==> src/rtl/hub_div_operand_classifier_if.sv <==
// Operand/result bus of the FPHUB divider input stage.
// slave = classifier side, master = upstream producer plus downstream consumer.
interface hub_div_operand_classifier_if #(
   parameter int E = 8,
   parameter int M = 23,
   parameter int C = 3
);
   logic             in_valid;
   logic             in_ready;
   logic [E+M:0]     X_in;
   logic [E+M:0]     Y_in;
   logic             out_valid;
   logic             out_ready;
   logic [E+M:0]     X;
   logic [E+M:0]     Y;
   logic [C-1:0]     X_special_case;
   logic [C-1:0]     Y_special_case;
   logic             any_special;

   modport slave (
      input  in_valid, X_in, Y_in, out_ready,
      output in_ready, out_valid, X, Y, X_special_case, Y_special_case, any_special
   );

   modport master (
      output in_valid, X_in, Y_in, out_ready,
      input  in_ready, out_valid, X, Y, X_special_case, Y_special_case, any_special
   );
endinterface

==> src/rtl/hub_div_operand_classifier.sv <==
// FPHUB divider input stage: classifies X/Y into special-case codes and buffers
// them in a two-entry skid buffer. Define HUB_DIV_ONE_DETECT_EN to enable +-1 codes.
module hub_div_class_unit #(
   parameter int E = 8,
   parameter int M = 23,
   parameter int C = 3
) (
   input  logic [E+M:0] op,
   output logic [C-1:0] code
);
`ifdef HUB_DIV_ONE_DETECT_EN
   localparam bit ONE_EN = 1'b1;
`else
   localparam bit ONE_EN = 1'b0;
`endif
   localparam logic [E-1:0] ONE_EXP = {1'b1, {(E-1){1'b0}}};

   logic         sign;
   logic [E-1:0] expo;
   logic [M-1:0] man;

   assign sign = op[E+M];
   assign expo = op[E+M-1:M];
   assign man  = op[M-1:0];

   // No NaN in HUB: all-ones exponent is infinity whatever the mantissa.
   always_comb begin
      code = '0;
      if (&expo)
         code = sign ? C'(2) : C'(1);
      else if (~|expo)
         code = sign ? C'(4) : C'(3);
      else if (ONE_EN && (expo == ONE_EXP) && ~|man)
         code = sign ? C'(6) : C'(5);
   end
endmodule

module hub_div_operand_classifier #(
   parameter int M            = 23,
   parameter int E            = 8,
   parameter int special_case = 7
) (
   input  logic clk,
   input  logic rst_n,
   hub_div_operand_classifier_if.slave bus
);
   localparam int W = E + M + 1;
   localparam int C = $clog2(special_case);

   typedef struct packed {
      logic [W-1:0] x;
      logic [W-1:0] y;
      logic [C-1:0] xc;
      logic [C-1:0] yc;
   } entry_t;

   typedef enum logic [1:0] {EMPTY, ONE, FULL} state_t;

   logic [1:0][W-1:0] ops;
   logic [1:0][C-1:0] codes;
   entry_t            in_e, o_q, s_q;
   state_t            state_q, state_d;
   logic              in_ready_q;
   logic              accept, drain;
   logic              load_o_in, load_o_s, load_s;

   assign ops = {bus.Y_in, bus.X_in};

   for (genvar g = 0; g < 2; g++) begin : g_cls
      hub_div_class_unit #(.E(E), .M(M), .C(C)) u_cls (
         .op   (ops[g]),
         .code (codes[g])
      );
   end

   assign in_e   = '{x: bus.X_in, y: bus.Y_in, xc: codes[0], yc: codes[1]};
   assign accept = bus.in_valid & in_ready_q;
   assign drain  = (state_q != EMPTY) & bus.out_ready;

   always_comb begin
      state_d   = state_q;
      load_o_in = 1'b0;
      load_o_s  = 1'b0;
      load_s    = 1'b0;
      case (state_q)
         EMPTY: if (accept) begin
            state_d   = ONE;
            load_o_in = 1'b1;
         end
         ONE: begin
            if (accept && drain) begin
               load_o_in = 1'b1;
            end else if (accept) begin
               state_d = FULL;
               load_s  = 1'b1;
            end else if (drain) begin
               state_d = EMPTY;
            end
         end
         FULL: if (drain) begin
            state_d  = ONE;
            load_o_s = 1'b1;
         end
         default: state_d = EMPTY;
      endcase
   end

   // in_ready comes straight from a flop so out_ready never reaches upstream.
   always_ff @(posedge clk or negedge rst_n) begin
      if (!rst_n) begin
         state_q    <= EMPTY;
         in_ready_q <= 1'b1;
         o_q        <= '0;
         s_q        <= '0;
      end else begin
         state_q    <= state_d;
         in_ready_q <= (state_d != FULL);
         if (load_o_in)
            o_q <= in_e;
         else if (load_o_s)
            o_q <= s_q;
         if (load_s)
            s_q <= in_e;
      end
   end

   assign bus.in_ready       = in_ready_q;
   assign bus.out_valid      = (state_q != EMPTY);
   assign bus.X              = o_q.x;
   assign bus.Y              = o_q.y;
   assign bus.X_special_case = o_q.xc;
   assign bus.Y_special_case = o_q.yc;
   assign bus.any_special    = (|o_q.xc) | (|o_q.yc);
endmodule

==> src/flat_wrapper.sv <==
// flat-port wrapper written by rule: the top's interface ports become plain ports
module hub_div_operand_classifier_flat 
#(
   parameter int M            = 23,
   parameter int E            = 8,
   parameter int special_case = 7
)
  (clk, rst_n, bus_in_valid, bus_X_in, bus_Y_in, bus_out_ready, bus_in_ready, bus_out_valid, bus_X, bus_Y, bus_X_special_case, bus_Y_special_case, bus_any_special);
  hub_div_operand_classifier_if #(.E(E), .M(M), .C(3)) bus_i ();
  input  logic clk;
  input  logic rst_n;
  input wire logic [$bits(bus_i.in_valid)-1:0] bus_in_valid;
  input wire logic [$bits(bus_i.X_in)-1:0] bus_X_in;
  input wire logic [$bits(bus_i.Y_in)-1:0] bus_Y_in;
  input wire logic [$bits(bus_i.out_ready)-1:0] bus_out_ready;
  output wire logic [$bits(bus_i.in_ready)-1:0] bus_in_ready;
  output wire logic [$bits(bus_i.out_valid)-1:0] bus_out_valid;
  output wire logic [$bits(bus_i.X)-1:0] bus_X;
  output wire logic [$bits(bus_i.Y)-1:0] bus_Y;
  output wire logic [$bits(bus_i.X_special_case)-1:0] bus_X_special_case;
  output wire logic [$bits(bus_i.Y_special_case)-1:0] bus_Y_special_case;
  output wire logic [$bits(bus_i.any_special)-1:0] bus_any_special;
  assign bus_i.in_valid = bus_in_valid;
  assign bus_i.X_in = bus_X_in;
  assign bus_i.Y_in = bus_Y_in;
  assign bus_i.out_ready = bus_out_ready;
  assign bus_in_ready = bus_i.in_ready;
  assign bus_out_valid = bus_i.out_valid;
  assign bus_X = bus_i.X;
  assign bus_Y = bus_i.Y;
  assign bus_X_special_case = bus_i.X_special_case;
  assign bus_Y_special_case = bus_i.Y_special_case;
  assign bus_any_special = bus_i.any_special;
  hub_div_operand_classifier #(.M(M), .E(E), .special_case(special_case)) u_core (.clk(clk), .rst_n(rst_n), .bus(bus_i));
endmodule
==> config.mk <==
export PLATFORM = ihp-sg13g2
export DESIGN_NAME = hub_div_operand_classifier_flat
export DESIGN_NICKNAME = d
export VERILOG_FILES = /design/src/rtl/hub_div_operand_classifier_if.sv /design/src/rtl/hub_div_operand_classifier.sv /design/src/flat_wrapper.sv
export SDC_FILE = /design/constraint.sdc
export NUM_CORES = 1
export LEC_CHECK = 0
export ABC_AREA = 1
export BUFFER_PORTS_ARGS = -buffer_cell sg13g2_buf_2
export CAP_MARGIN = 30
export CORE_MARGIN = 22
export CORE_UTILIZATION = 40
export DETAILED_ROUTE_END_ITERATION = 7
export GPL_ROUTABILITY_DRIVEN = 0
export PLACE_DENSITY = 0.67
export SETUP_SLACK_MARGIN = 0.05
export SLEW_MARGIN = 20
export SYNTH_ARGS = -nofsm -noshare
export SYNTH_HDL_FRONTEND = slang
export SYNTH_SLANG_ARGS = --single-unit
==> constraint.sdc <==
create_clock -name clk -period 2.45 [get_ports clk]
set_clock_uncertainty 0.05 [all_clocks]
set_input_delay 0.735 -clock clk [delete_from_list [all_inputs] [get_ports clk]]
set_output_delay 0.735 -clock clk [all_outputs]
set_load 0.1 [all_outputs]
==> run metrics, run 1 <==
result of the run finished with violations; failing checks max-fanout violations; Compound-Gate Fraction of Synth Area 0.07582; post-layout power 0.01096 W; maximum number of pins on one net before global-route repair 17; Hold Crit Class reg2reg; power density normalized to cell area 782.0 nW/um^2; CTS Buffer Depth 3; count of inserted antenna diode cells 0; post-synthesis register bit count 143; final total negative setup slack 0 ns; TritonCTS clock tree built; vias in the first global route 5144; Remaining Overflow, GRT 0; Synth Area per Inst 20.58 sq um; number of antenna violations at the first check in global routing 0; CTS sink cnt 143; Tightest Pin Transition 0.2987 ns; Worst EP arrival 1.00 ns; combinational share of power 0.293; max-slew violation total from the final report 0; overall global routing resource usage 0.07157; startpoint types register; critical path fanouts, max 3; unique cell type count in the Yosys netlist 24; CTS root buffer buf_8; area fraction in and, or, nand and nor cells after synthesis 0.1422; initial standard-cell utilization of the core 0.4030; number of failing setup endpoints in the final timing report 0; required time at the worst-slack endpoint 1.66 ns; largest vdd supply drop 7.630 mV; net switching power figure 0.003641 W; Net Count, Synth 612; static power due to leakage 965.5 nW; maximum level of the CTS H-tree 5; number of tap cells inserted 0; TritonCTS buffer count 49; violation count after the first detailed-route iteration 217; critical path start-end classification reg2out; total wire length 23610 um; highest cell delay on the worst timing path 0.20 ns; DRC violation count after routing 0; Achievable Freq 0.5601 GHz; Cell Int Power 0.007322 W; chain of cells forming the critical path nor4_1 -> nand2_1 -> buf_2; dpl hpwl 17820 um; wire length of the first global-routing pass 36040 um; main combinational cell family by area after synthesis simple AND/OR/NAND/NOR gates; Die Span Y 211.3 um; unrepaired setup endpoints after global routing false; Post-Synthesis Cells 544; number of standard-cell rows in the floorplan 44; number of buffer and inverter stages on the critical path 1; worst-skew pair later-pin latency 0.37 ns; Post-layout nets 834; yosys warns 1; cell area after synthesis 11190 sq um; fraction of final layout cells with drive strength greater than 1 0.2657; Clock transition at path regs 0.03 ns; proportion of synthesized area in mux cells 0.1005; number of max-fanout violations in the final report 1; kind of end point of the critical path output pin; Post-CTS Resized 0; endpoints failing hold 0; Clk network pwr share 0.256; share of the clock period used by the worst path 0.7287; WL per Instance 30.31 um; synthesis-to-finish area growth 25.24%; master of the slowest instance on the critical path buf_2; headroom to the max-slew limit 0.8809; slack of the worst reg-to-reg path 0.91 ns; count of pins on the block boundary 141; via/cell ratio 6.036; detailed-routing iteration count for the pre-antenna-repair pass 4; Final ANT Viol Nets 0; number of vias after detailed routing 4702; MaxCap Viol Count 0; clock period minus final worst setup slack 1.785 ns; Core Footprint 27780 sq um; Hold-fix buffers, CTS 0; sequential element share of the synthesized area 0.6259; kind of cell adding the most delay to the critical path simple AND/OR/NAND/NOR gates; die span in x 211.3 um; die area 44650 sq um; switching part of the total 0.3321; fraction of power consumed by sequential logic 0.451; fraction of synthesized cell area in xor and xnor cells 0; count of buffers from port buffering 140; number of setup buffers added after CTS 0
## placed cells by master, fill, tap and decap left out
master / synthesis / routed
a21o_1: 1 / 1
nand2b_1: 1 / 1
dfrbpq_1: 143 / 143
nor3_2: 1 / 1
nand2_2: 3 / 3
nand2_1: 168 / 168
nor4_1: 1 / 1
a21oi_1: 10 / 10
nand3_1: 9 / 9
buf_4: 8 / 3
inv_2: 4 / 4
buf_8: 10 / 33
nor2b_1: 4 / 4
buf_2: 12 / 142
buf_1: 2 / 59
nor2_1: 21 / 21
inv_4: 1 / 1
o21ai_1: 8 / 8
nor2_2: 3 / 3
inv_1: 8 / 23
mux2_1: 62 / 62
a22oi_1: 62 / 62
buf_16: 1 / 16
inv_8: 1 / 1
## registers in the layout, indices dropped and copies added, names as in the netlist
register and flops:
u_core.bus.in_ready 1, u_core.bus.X 32, u_core.s_q 70, u_core.bus.X_special_case 3
u_core.state_q 2, u_core.bus.Y_special_case 3, u_core.bus.Y 32
## cells in the mapped netlist (all sizes together)
cell type  number  area share
a21o            1      0.0011
a21oi          10      0.0081
a22oi          62       0.060
buf            33       0.047
dfrbpq        143        0.63
inv            14      0.0091
mux2           62        0.10
nand2         171        0.11
nand2b          1     0.00081
nand3           9      0.0073
nor2           24       0.017
nor2b           4      0.0032
nor3            1      0.0015
nor4            1     0.00097
o21ai           8      0.0065
## cell type report
| class | instances | area (sq um) |
|---|---|---|
| fillers | 1548 | 13760 |
| flip-flops and latches | 143 | 7005 |
| clock buffers | 49 | 1504 |
| repair buffers | 204 | 1760 |
| multi-input cells | 354 | 3567 |
| inverters | 14 | 101.6 |
| clock inverters | 15 | 81.65 |
## final timing paths
kind | endpoint | start | cells past startpoint
setup / recovery | bus_any_special | u_core.bus.Y_special_case[0] | 3
hold / removal | u_core.s_q[69] | u_core.s_q[69] | 2
setup reg to reg | u_core.bus.X[25] | u_core.state_q[1] | 10
hold reg to reg | u_core.s_q[69] | u_core.s_q[69] | 2
max in group asynchronous | u_core.bus.Y[0] | rst_n | 3
min in group asynchronous | u_core.s_q[45] | rst_n | 2
## per-layer routing
metal	wire, um	GRT usage
Metal5	0	0
Metal3	11100	0.1210
Metal4	163	0
Metal2	12350	0.1704
## cells by family (layout without fill, tap and decap cells)
| logic type | Yosys count | after routing |
|---|---|---|
| buf+inv | 47 | 282 |
| flops | 143 | 143 |
| compound gates | 81 | 81 |
| simple gates | 211 | 211 |
| mux | 62 | 62 |
## stage by stage
| stage | util | instance area, sq um | setup slack, ns | instances | hold WS, ns |
|---|---|---|---|---|---|
| floorplan | - | 11190 | 0.5673 | 544 | 0.2178 |
| global placement | 0.4476 | 12430 | 0.4533 | 715 | 0.2318 |
| detailed placement | 0.4476 | 12430 | 0.4352 | 715 | 0.2325 |
| CTS | 0.5046 | 14020 | 0.6513 | 779 | 0.2416 |
| global route | 0.5046 | 14020 | 0.5425 | 779 | 0.2526 |
| finish | 0.5046 | 14020 | 0.6647 | 779 | 0.2389 |
## power groups by stage
stage	logic (W)	clock network, W	registers (W)
after global routing	0.00338	0.00296	0.00502
after global placement	0.00319	0	0.00493
final	0.00321	0.00281	0.00494
after floorplan	0.000864	0	0.00658
after CTS	0.00324	0.00283	0.00495
after detailed placement	0.00322	0	0.00497
## worst register-to-register path: stages, from the launching register on
cell and delay [ns]:
dfrbpq_1 0.21, inv_2 0.05, nor2_2 0.06, nand2_2 0.10, inv_8 0.04, buf_1 0.16, buf_2 0.17, buf_1 0.18
buf_1 0.20, a22oi_1 0.12, nand2_1 0.04
Power figures use the tool's default switching activity.
==> run 2, diff against run 1 <==
--- a/config.mk
+++ b/config.mk
@@ -5,7 +5,7 @@
 export SDC_FILE = /design/constraint.sdc
 export NUM_CORES = 1
 export LEC_CHECK = 0
-export ABC_AREA = 1
+export ABC_AREA = 0
 export BUFFER_PORTS_ARGS = -buffer_cell sg13g2_buf_2
 export CAP_MARGIN = 30
 export CORE_MARGIN = 22
==> constraint.sdc (replaced) <==
create_clock -name clk -period 1.7 [get_ports clk]
set_clock_uncertainty 0.05 [all_clocks]
set_input_delay 0.51 -clock clk [delete_from_list [all_inputs] [get_ports clk]]
set_output_delay 0.51 -clock clk [all_outputs]
set_load 0.1 [all_outputs]
==> run 2 against run 1 <==
Effect of this change:
- the flow still finishes with violations (max-fanout violations)
- critical path depth is the same
- routed wire length is 1.0% lower
- setup slack worse by 0.52 ns
- total power increased by 52%
- sequential power increased by 48%
- critical endpoint unchanged
- synthesized cell count is 7.7% lower
==> run metrics, run 2 <==
power density normalized to cell area 1180 nW/um^2 (was 782.0 nW/um^2); endpoints failing hold 0 (unchanged); cell with the most instances after synthesis dfrbpq_1 (was nand2_1); register with the highest flop count u_core.s_q (unchanged); count of inserted antenna diode cells 0 (unchanged); Final ANT Viol Nets 0 (unchanged); leading area contributor after synthesis dfrbpq_1 (unchanged); WL per Instance 31.29 um (was 30.31 um); critical path fanouts, max 3 (unchanged); Die Span Y 211.9 um (was 211.3 um); Remaining Overflow, GRT 0 (unchanged); Core Footprint 27860 sq um (was 27780 sq um); Post-layout nets 802 (was 834); Tightest Pin Transition 0.3989 ns (was 0.2987 ns); count of pins on the block boundary 141 (unchanged); maximum level of the CTS H-tree 5 (unchanged); unrepaired setup endpoints after global routing false (unchanged); total wire length 23370 um (was 23610 um); clock period minus final worst setup slack 1.559 ns; Synth Area per Inst 22.47 sq um (was 20.58 sq um); Post-Synthesis Cells 502 (was 544); sequential element share of the synthesized area 0.6212 (was 0.6259); Hold-fix buffers, CTS 0 (unchanged); leading cell type in the layout, fill and taps excluded buf_2 (was nand2_1); Cell Int Power 0.01097 W (was 0.007322 W); share of the clock period used by the worst path 0.9168; combinational share of power 0.319 (was 0.293); die area 44910 sq um (was 44650 sq um); Worst Reg2Reg Path Length in Cells 7 (was 10); number of max-fanout violations in the final report 1 (unchanged); yosys warns 1 (unchanged); Net Count, Synth 570 (was 612); wire length of the first global-routing pass 35460 um (was 36040 um); area of all placed cells without fillers 14090 sq um (was 14020 sq um); Hold Crit Class reg2reg (unchanged); fraction of power consumed by sequential logic 0.439 (was 0.451); Setup Slack @ Placement -0.08649 ns (was 0.4352 ns); initial standard-cell utilization of the core 0.4049 (was 0.4030); most frequent cells in the layout buf_2, dfrbpq_1, inv_1 (was nand2_1, dfrbpq_1, buf_2); flip-flop count of the largest register after layout 70 (unchanged); fraction of final layout cells with drive strength greater than 1 0.2905 (was 0.2657); CTS root buffer buf_8 (unchanged); Achievable Freq 0.6416 GHz; top cell types by occurrence after synthesis dfrbpq_1, mux2_1, o21ai_1, inv_1, a22oi_1 (was nand2_1, dfrbpq_1, a22oi_1, mux2_1, nor2_1); overall global routing resource usage 0.06976 (was 0.07157); MaxCap Viol Count 0 (unchanged); synthesis-to-finish area growth 24.92% (was 25.24%); worst-skew pair later-pin latency 0.37 ns (about the same); via/cell ratio 6.230 (was 6.036); critical path start-end classification reg2out (unchanged); number of antenna violations at the first check in global routing 0 (unchanged); largest vdd supply drop 14.92 mV (was 7.630 mV); DRC violation count after routing 0 (unchanged); CTS Buffer Depth 3 (unchanged); result of the run finished with violations (unchanged); switching part of the total 0.3402 (was 0.3321); maximum number of pins on one net before global-route repair 17 (unchanged); required time at the worst-slack endpoint 1.14 ns (was 1.66 ns); vias in the first global route 5041 (was 5144); ranking of synthesized cells by area dfrbpq_1, mux2_1, a22oi_1 (was dfrbpq_1, nand2_1, mux2_1); Worst EP arrival 1.00 ns (about the same); dpl hpwl 17670 um (was 17820 um); failing checks max-fanout violations (unchanged); area post-placement 12480 sq um (was 12430 sq um); detailed-routing iteration count for the pre-antenna-repair pass 4 (unchanged); hold depth 2 (unchanged); number of vias after detailed routing 4654 (was 4702); post-route setup slack 0.1414 ns (was 0.6647 ns); max-slew violation total from the final report 0 (unchanged); number of standard-cell rows in the floorplan 44 (unchanged); post-synthesis register bit count 143 (unchanged); headroom to the max-slew limit 0.8409 (was 0.8809); TritonCTS clock tree built (unchanged); kind of end point of the critical path output pin (unchanged); slack of the worst reg-to-reg path 0.21 ns (was 0.91 ns); unique cell type count in the Yosys netlist 27 (was 24); startpoint types register (unchanged); die span in x 211.9 um (was 211.3 um); CTS sink cnt 143 (unchanged); TritonCTS buffer count 49 (unchanged); violation count after the first detailed-route iteration 190 (was 217); number of failing setup endpoints in the final timing report 0 (unchanged); net switching power figure 0.005654 W (was 0.003641 W); count of buffers from port buffering 140 (unchanged); proportion of netlist area held by the largest area contributor 0.6212 (was 0.6259); predominant post-synthesis flop cell dfrbpq_1 (unchanged); Clk network pwr share 0.242 (was 0.256); static power due to leakage 964.1 nW (was 965.5 nW); number of tap cells inserted 0 (unchanged); Clock transition at path regs 0.02 ns (was 0.03 ns); cell area after synthesis 11280 sq um (was 11190 sq um)
## run 2: area by class of cell
cell class | instances | area (sq um)
inverter | 64 | 348.4
sequential | 143 | 7005
fill | 1560 | 13770
clock buffer | 49 | 1504
multi-input combinational | 260 | 3204
clock inverter | 15 | 81.65
timing repair buffer | 216 | 1947
## run 2: cells by family (layout without fill, tap and decap cells)
family                 Yosys count  count (layout)  share of synthesized area
buffers and inverters           99             344                    0.09621
flip-flops                     143             143                     0.6212
AND/OR/NAND/NOR                 42              42                    0.03684
multiplexers                    71              71                     0.1142
AO/OA/AOI/OAI                  147             147                     0.1316
## run 2: worst paths after layout
check / start / endpoint
setup / recovery: u_core.bus.Y_special_case[1] / bus_any_special
hold / removal: u_core.s_q[5] / u_core.s_q[5]
hold reg to reg: u_core.s_q[5] / u_core.s_q[5]
setup reg to reg: u_core.state_q[1] / u_core.bus.Y[26]
min in group asynchronous: rst_n / u_core.s_q[65]
max in group asynchronous: rst_n / u_core.bus.Y[18]
## run 2: power groups by stage
stage	combinational (W)	sequential [W]	clock, W
2_1_floorplan	0.00171	0.00982	0
3_3_place_gp	0.00527	0.00727	0
3_5_place_dp	0.00533	0.00732	0
4_1_cts	0.00535	0.00731	0.00407
5_1_grt	0.00559	0.00742	0.00424
6_report	0.00530	0.00730	0.00402
## run 2: through the flow
| stage | std cells | TNS, ns | util | hold slack [ns] | power [W] |
|---|---|---|---|---|---|
| global placement | 682 | -0.04864 | 0.4478 | 0.2281 | 0.01254 |
| global route | 747 | 0 | 0.5057 | 0.2529 | 0.01725 |
| CTS | 747 | 0 | 0.5056 | 0.2469 | 0.01673 |
| floorplan | 502 | 0 | - | 0.2175 | 0.01153 |
| finish | 747 | 0 | 0.5057 | 0.2453 | 0.01662 |
| detailed placement | 683 | -1.265 | 0.4481 | 0.2393 | 0.01265 |
## run 2: critical path, cell delays in order, from the launching register on
cell	delay [ns]
dfrbpq_1	0.20
nor4_2	0.18
nand2_2	0.09
buf_4	0.15
## run 2: repair_timing
action | in CTS | in global routing
setup buffers | 0 | 0
gates resized for setup | 2 | 2
setup endpoints to repair | 1 | 13
## run 2: routing by layer
layer   track usage  wire, um  up-vias
Metal1            -         -     2376
Metal2       0.1794     12740     2208
Metal3       0.1075     10330       70
Metal4            0       307        0
Metal5            0         0        -
==> run 3, diff against run 2 <==
--- a/config.mk
+++ b/config.mk
@@ -8,11 +8,12 @@
 export ABC_AREA = 0
 export BUFFER_PORTS_ARGS = -buffer_cell sg13g2_buf_2
 export CAP_MARGIN = 30
+export CORE_ASPECT_RATIO = 0.9
 export CORE_MARGIN = 22
-export CORE_UTILIZATION = 40
+export CORE_UTILIZATION = 41
 export DETAILED_ROUTE_END_ITERATION = 7
 export GPL_ROUTABILITY_DRIVEN = 0
-export PLACE_DENSITY = 0.67
+export PLACE_DENSITY = 0.68
 export SETUP_SLACK_MARGIN = 0.05
 export SLEW_MARGIN = 20
 export SYNTH_ARGS = -nofsm -noshare
==> constraint.sdc (replaced) <==
create_clock -name clk -period 1.5 [get_ports clk]
set_clock_uncertainty 0.05 [all_clocks]
set_input_delay 0.45 -clock clk [delete_from_list [all_inputs] [get_ports clk]]
set_output_delay 0.45 -clock clk [all_outputs]
set_load 0.1 [all_outputs]
==> run 3 against run 2 <==
Effect of this change:
- sequential share of layout area decreased by 0.79 points
- total power rose by 14%
- critical path depth did not move
- the flow still finishes with violations (max-fanout violations)
- hold slack lost 0.012 ns
==> run metrics, run 3 (synthesized netlist as in run 2, its figures left out) <==
result of the run finished with violations (unchanged); failing checks max-fanout violations (unchanged); Core Footprint 27080 sq um (was 27860 sq um); Remaining Overflow, GRT 0 (unchanged); dpl cells 690 (was 683); number of tap cells inserted 0 (unchanged); critical path start-end classification reg2out (unchanged); startpoint types register (unchanged); most frequent cells in the layout buf_2, dfrbpq_1, inv_1 (unchanged); Clock transition at path regs 0.03 ns (was 0.02 ns); number of standard-cell rows in the floorplan 41 (was 44); DRC violation count after routing 0 (unchanged); Hold Crit Class in2reg (was reg2reg); Post-layout nets 811 (was 802); clock period minus final worst setup slack 1.472 ns; CTS root buffer buf_8 (unchanged); TritonCTS buffer count 49 (unchanged); TritonCTS clock tree built (unchanged); die area 44060 sq um (was 44910 sq um); synthesis-to-finish area growth 27.10% (was 24.92%); fraction of power consumed by sequential logic 0.436 (was 0.439); endpoints failing hold 0 (unchanged); Clk network pwr share 0.241 (was 0.242); unrepaired setup endpoints after global routing true (was false); fill count 1463 (was 1560); number of max-fanout violations in the final report 1 (unchanged); CTS sink cnt 143 (unchanged); largest vdd supply drop 26.61 mV (was 14.92 mV); Worst EP arrival 0.97 ns (was 1.00 ns); static power due to leakage 910.2 nW (was 964.1 nW); number of antenna violations at the first check in global routing 0 (unchanged); leading cell type in the layout, fill and taps excluded buf_2 (unchanged); area of all placed cells without fillers 14340 sq um (was 14090 sq um); Setup Slack @ Placement -0.005872 ns (was -0.08649 ns); tightest hold margin 0.2333 ns (was 0.2453 ns); count of inserted antenna diode cells 0 (unchanged); non-filler instance count after layout 756 (was 747); violation count after the first detailed-route iteration 189 (was 190); Tightest Pin Transition 0.2393 ns (was 0.3989 ns); Hold-fix buffers, CTS 0 (unchanged); count of pins on the block boundary 141 (unchanged); register with the highest flop count u_core.s_q (unchanged); Die Span Y 201.4 um (was 211.9 um); CTS Buffer Depth 3 (unchanged); critical path fanouts, max 2 (was 3); final total negative setup slack 0 ns (unchanged); MaxCap Viol Count 0 (unchanged); area post-placement 12690 sq um (was 12480 sq um); headroom to the max-slew limit 0.9046 (was 0.8409); dpl hpwl 18260 um (was 17670 um); combinational share of power 0.323 (was 0.319); count of buffers from port buffering 140 (unchanged); kind of end point of the critical path output pin (unchanged); Achievable Freq 0.6795 GHz; overall global routing resource usage 0.07204 (was 0.06976); number of failing setup endpoints in the final timing report 0 (unchanged); maximum level of the CTS H-tree 5 (unchanged); detailed-routing iteration count for the pre-antenna-repair pass 4 (unchanged); storage element area 7014 sq um (was 7005 sq um); power density normalized to cell area 1326 nW/um^2 (was 1180 nW/um^2); Cell Int Power 0.01255 W (was 0.01097 W); WL per Instance 31.44 um (was 31.29 um); multi-input gate area in the final layout 3204 sq um (unchanged); maximum number of pins on one net before global-route repair 17 (unchanged); max-slew violation total from the final report 0 (unchanged); initial standard-cell utilization of the core 0.4166 (was 0.4049); flip-flop count of the largest register after layout 70 (unchanged); vias in the first global route 4997 (was 5041); via/cell ratio 6.024 (was 6.230); share of the clock period used by the worst path 0.9811; required time at the worst-slack endpoint 1.00 ns (was 1.14 ns); worst-skew pair later-pin latency 0.37 ns (about the same); fraction of final layout cells with drive strength greater than 1 0.3201 (was 0.2905); total wire length 23770 um (was 23370 um); wire length of the first global-routing pass 35900 um (was 35460 um); Final ANT Viol Nets 0 (unchanged); switching part of the total 0.3401 (was 0.3402); net switching power figure 0.006466 W (was 0.005654 W); number of vias after detailed routing 4554 (was 4654); post-route setup slack 0.02840 ns (was 0.1414 ns); die span in x 218.8 um (was 211.9 um)
## run 3: what timing repair did
| item | CTS | global route |
|---|---|---|
| endpoints found under the hold margin | 0 | 0 |
| setup buffers | 2 | 0 |
| resized for setup | 7 | 2 |
| gates cloned | 0 | 0 |
| setup endpoints to repair | 2 | 3 |
| pin swaps | 2 | 0 |
## run 3: metal layers
layer / part of all wire / track usage / wire length [um] / vias to the layer above
Metal1: - / - / - / 2383
Metal2: 0.55 / 0.1802 / 13080 / 2132
Metal3: 0.44 / 0.1158 / 10550 / 39
Metal4: 0.0058 / 0 / 138 / 0
Metal5: 0 / 0 / 0 / -
## run 3: power by group through the flow
stage	clock, W	combinational (W)	sequential (W)
after detailed placement	0	0.00611	0.00832
after floorplan	0	0.00193	0.0111
after global placement	0	0.00603	0.00824
final	0.00459	0.00614	0.00829
after CTS	0.00464	0.00618	0.00830
after global routing	0.00482	0.00646	0.00843
## run 3: path summary, 6_finish.rpt
check                      slack, ns                          from               end  depth (start not counted)
min in group asynchronous       0.36                         rst_n  u_core.bus.Y[14]                          2
setup reg to reg                0.19             u_core.state_q[0]  u_core.bus.Y[26]                          7
setup / recovery                0.03  u_core.bus.Y_special_case[2]   bus_any_special                          3
hold reg to reg                 0.24               u_core.bus.X[9]   u_core.bus.X[9]                          2
max in group asynchronous       0.66                         rst_n    u_core.s_q[69]                          4
hold / removal                  0.23                   bus_Y_in[5]    u_core.s_q[11]                          2
## run 3: final cells by class
cell class                 instances  area share
sequential                       143      0.4892
multi-input combinational        260      0.2235
timing repair buffer             225      0.1524
clock buffer                      49      0.1049
inverter                          64     0.02430
clock inverter                    15    0.005695
## run 3: through the flow
stage | util | power, W
floorplan | - | 0.01307
global placement | 0.4685 | 0.01427
detailed placement | 0.4685 | 0.01443
CTS | 0.5289 | 0.01911
global route | 0.5295 | 0.01972
finish | 0.5295 | 0.01901
## run 3: worst max-delay path, cell delays in order (launching register included)
cell,delay (ns)
dfrbpq_2,0.19
nor4_2,0.18
nand2_2,0.11
buf_8,0.12
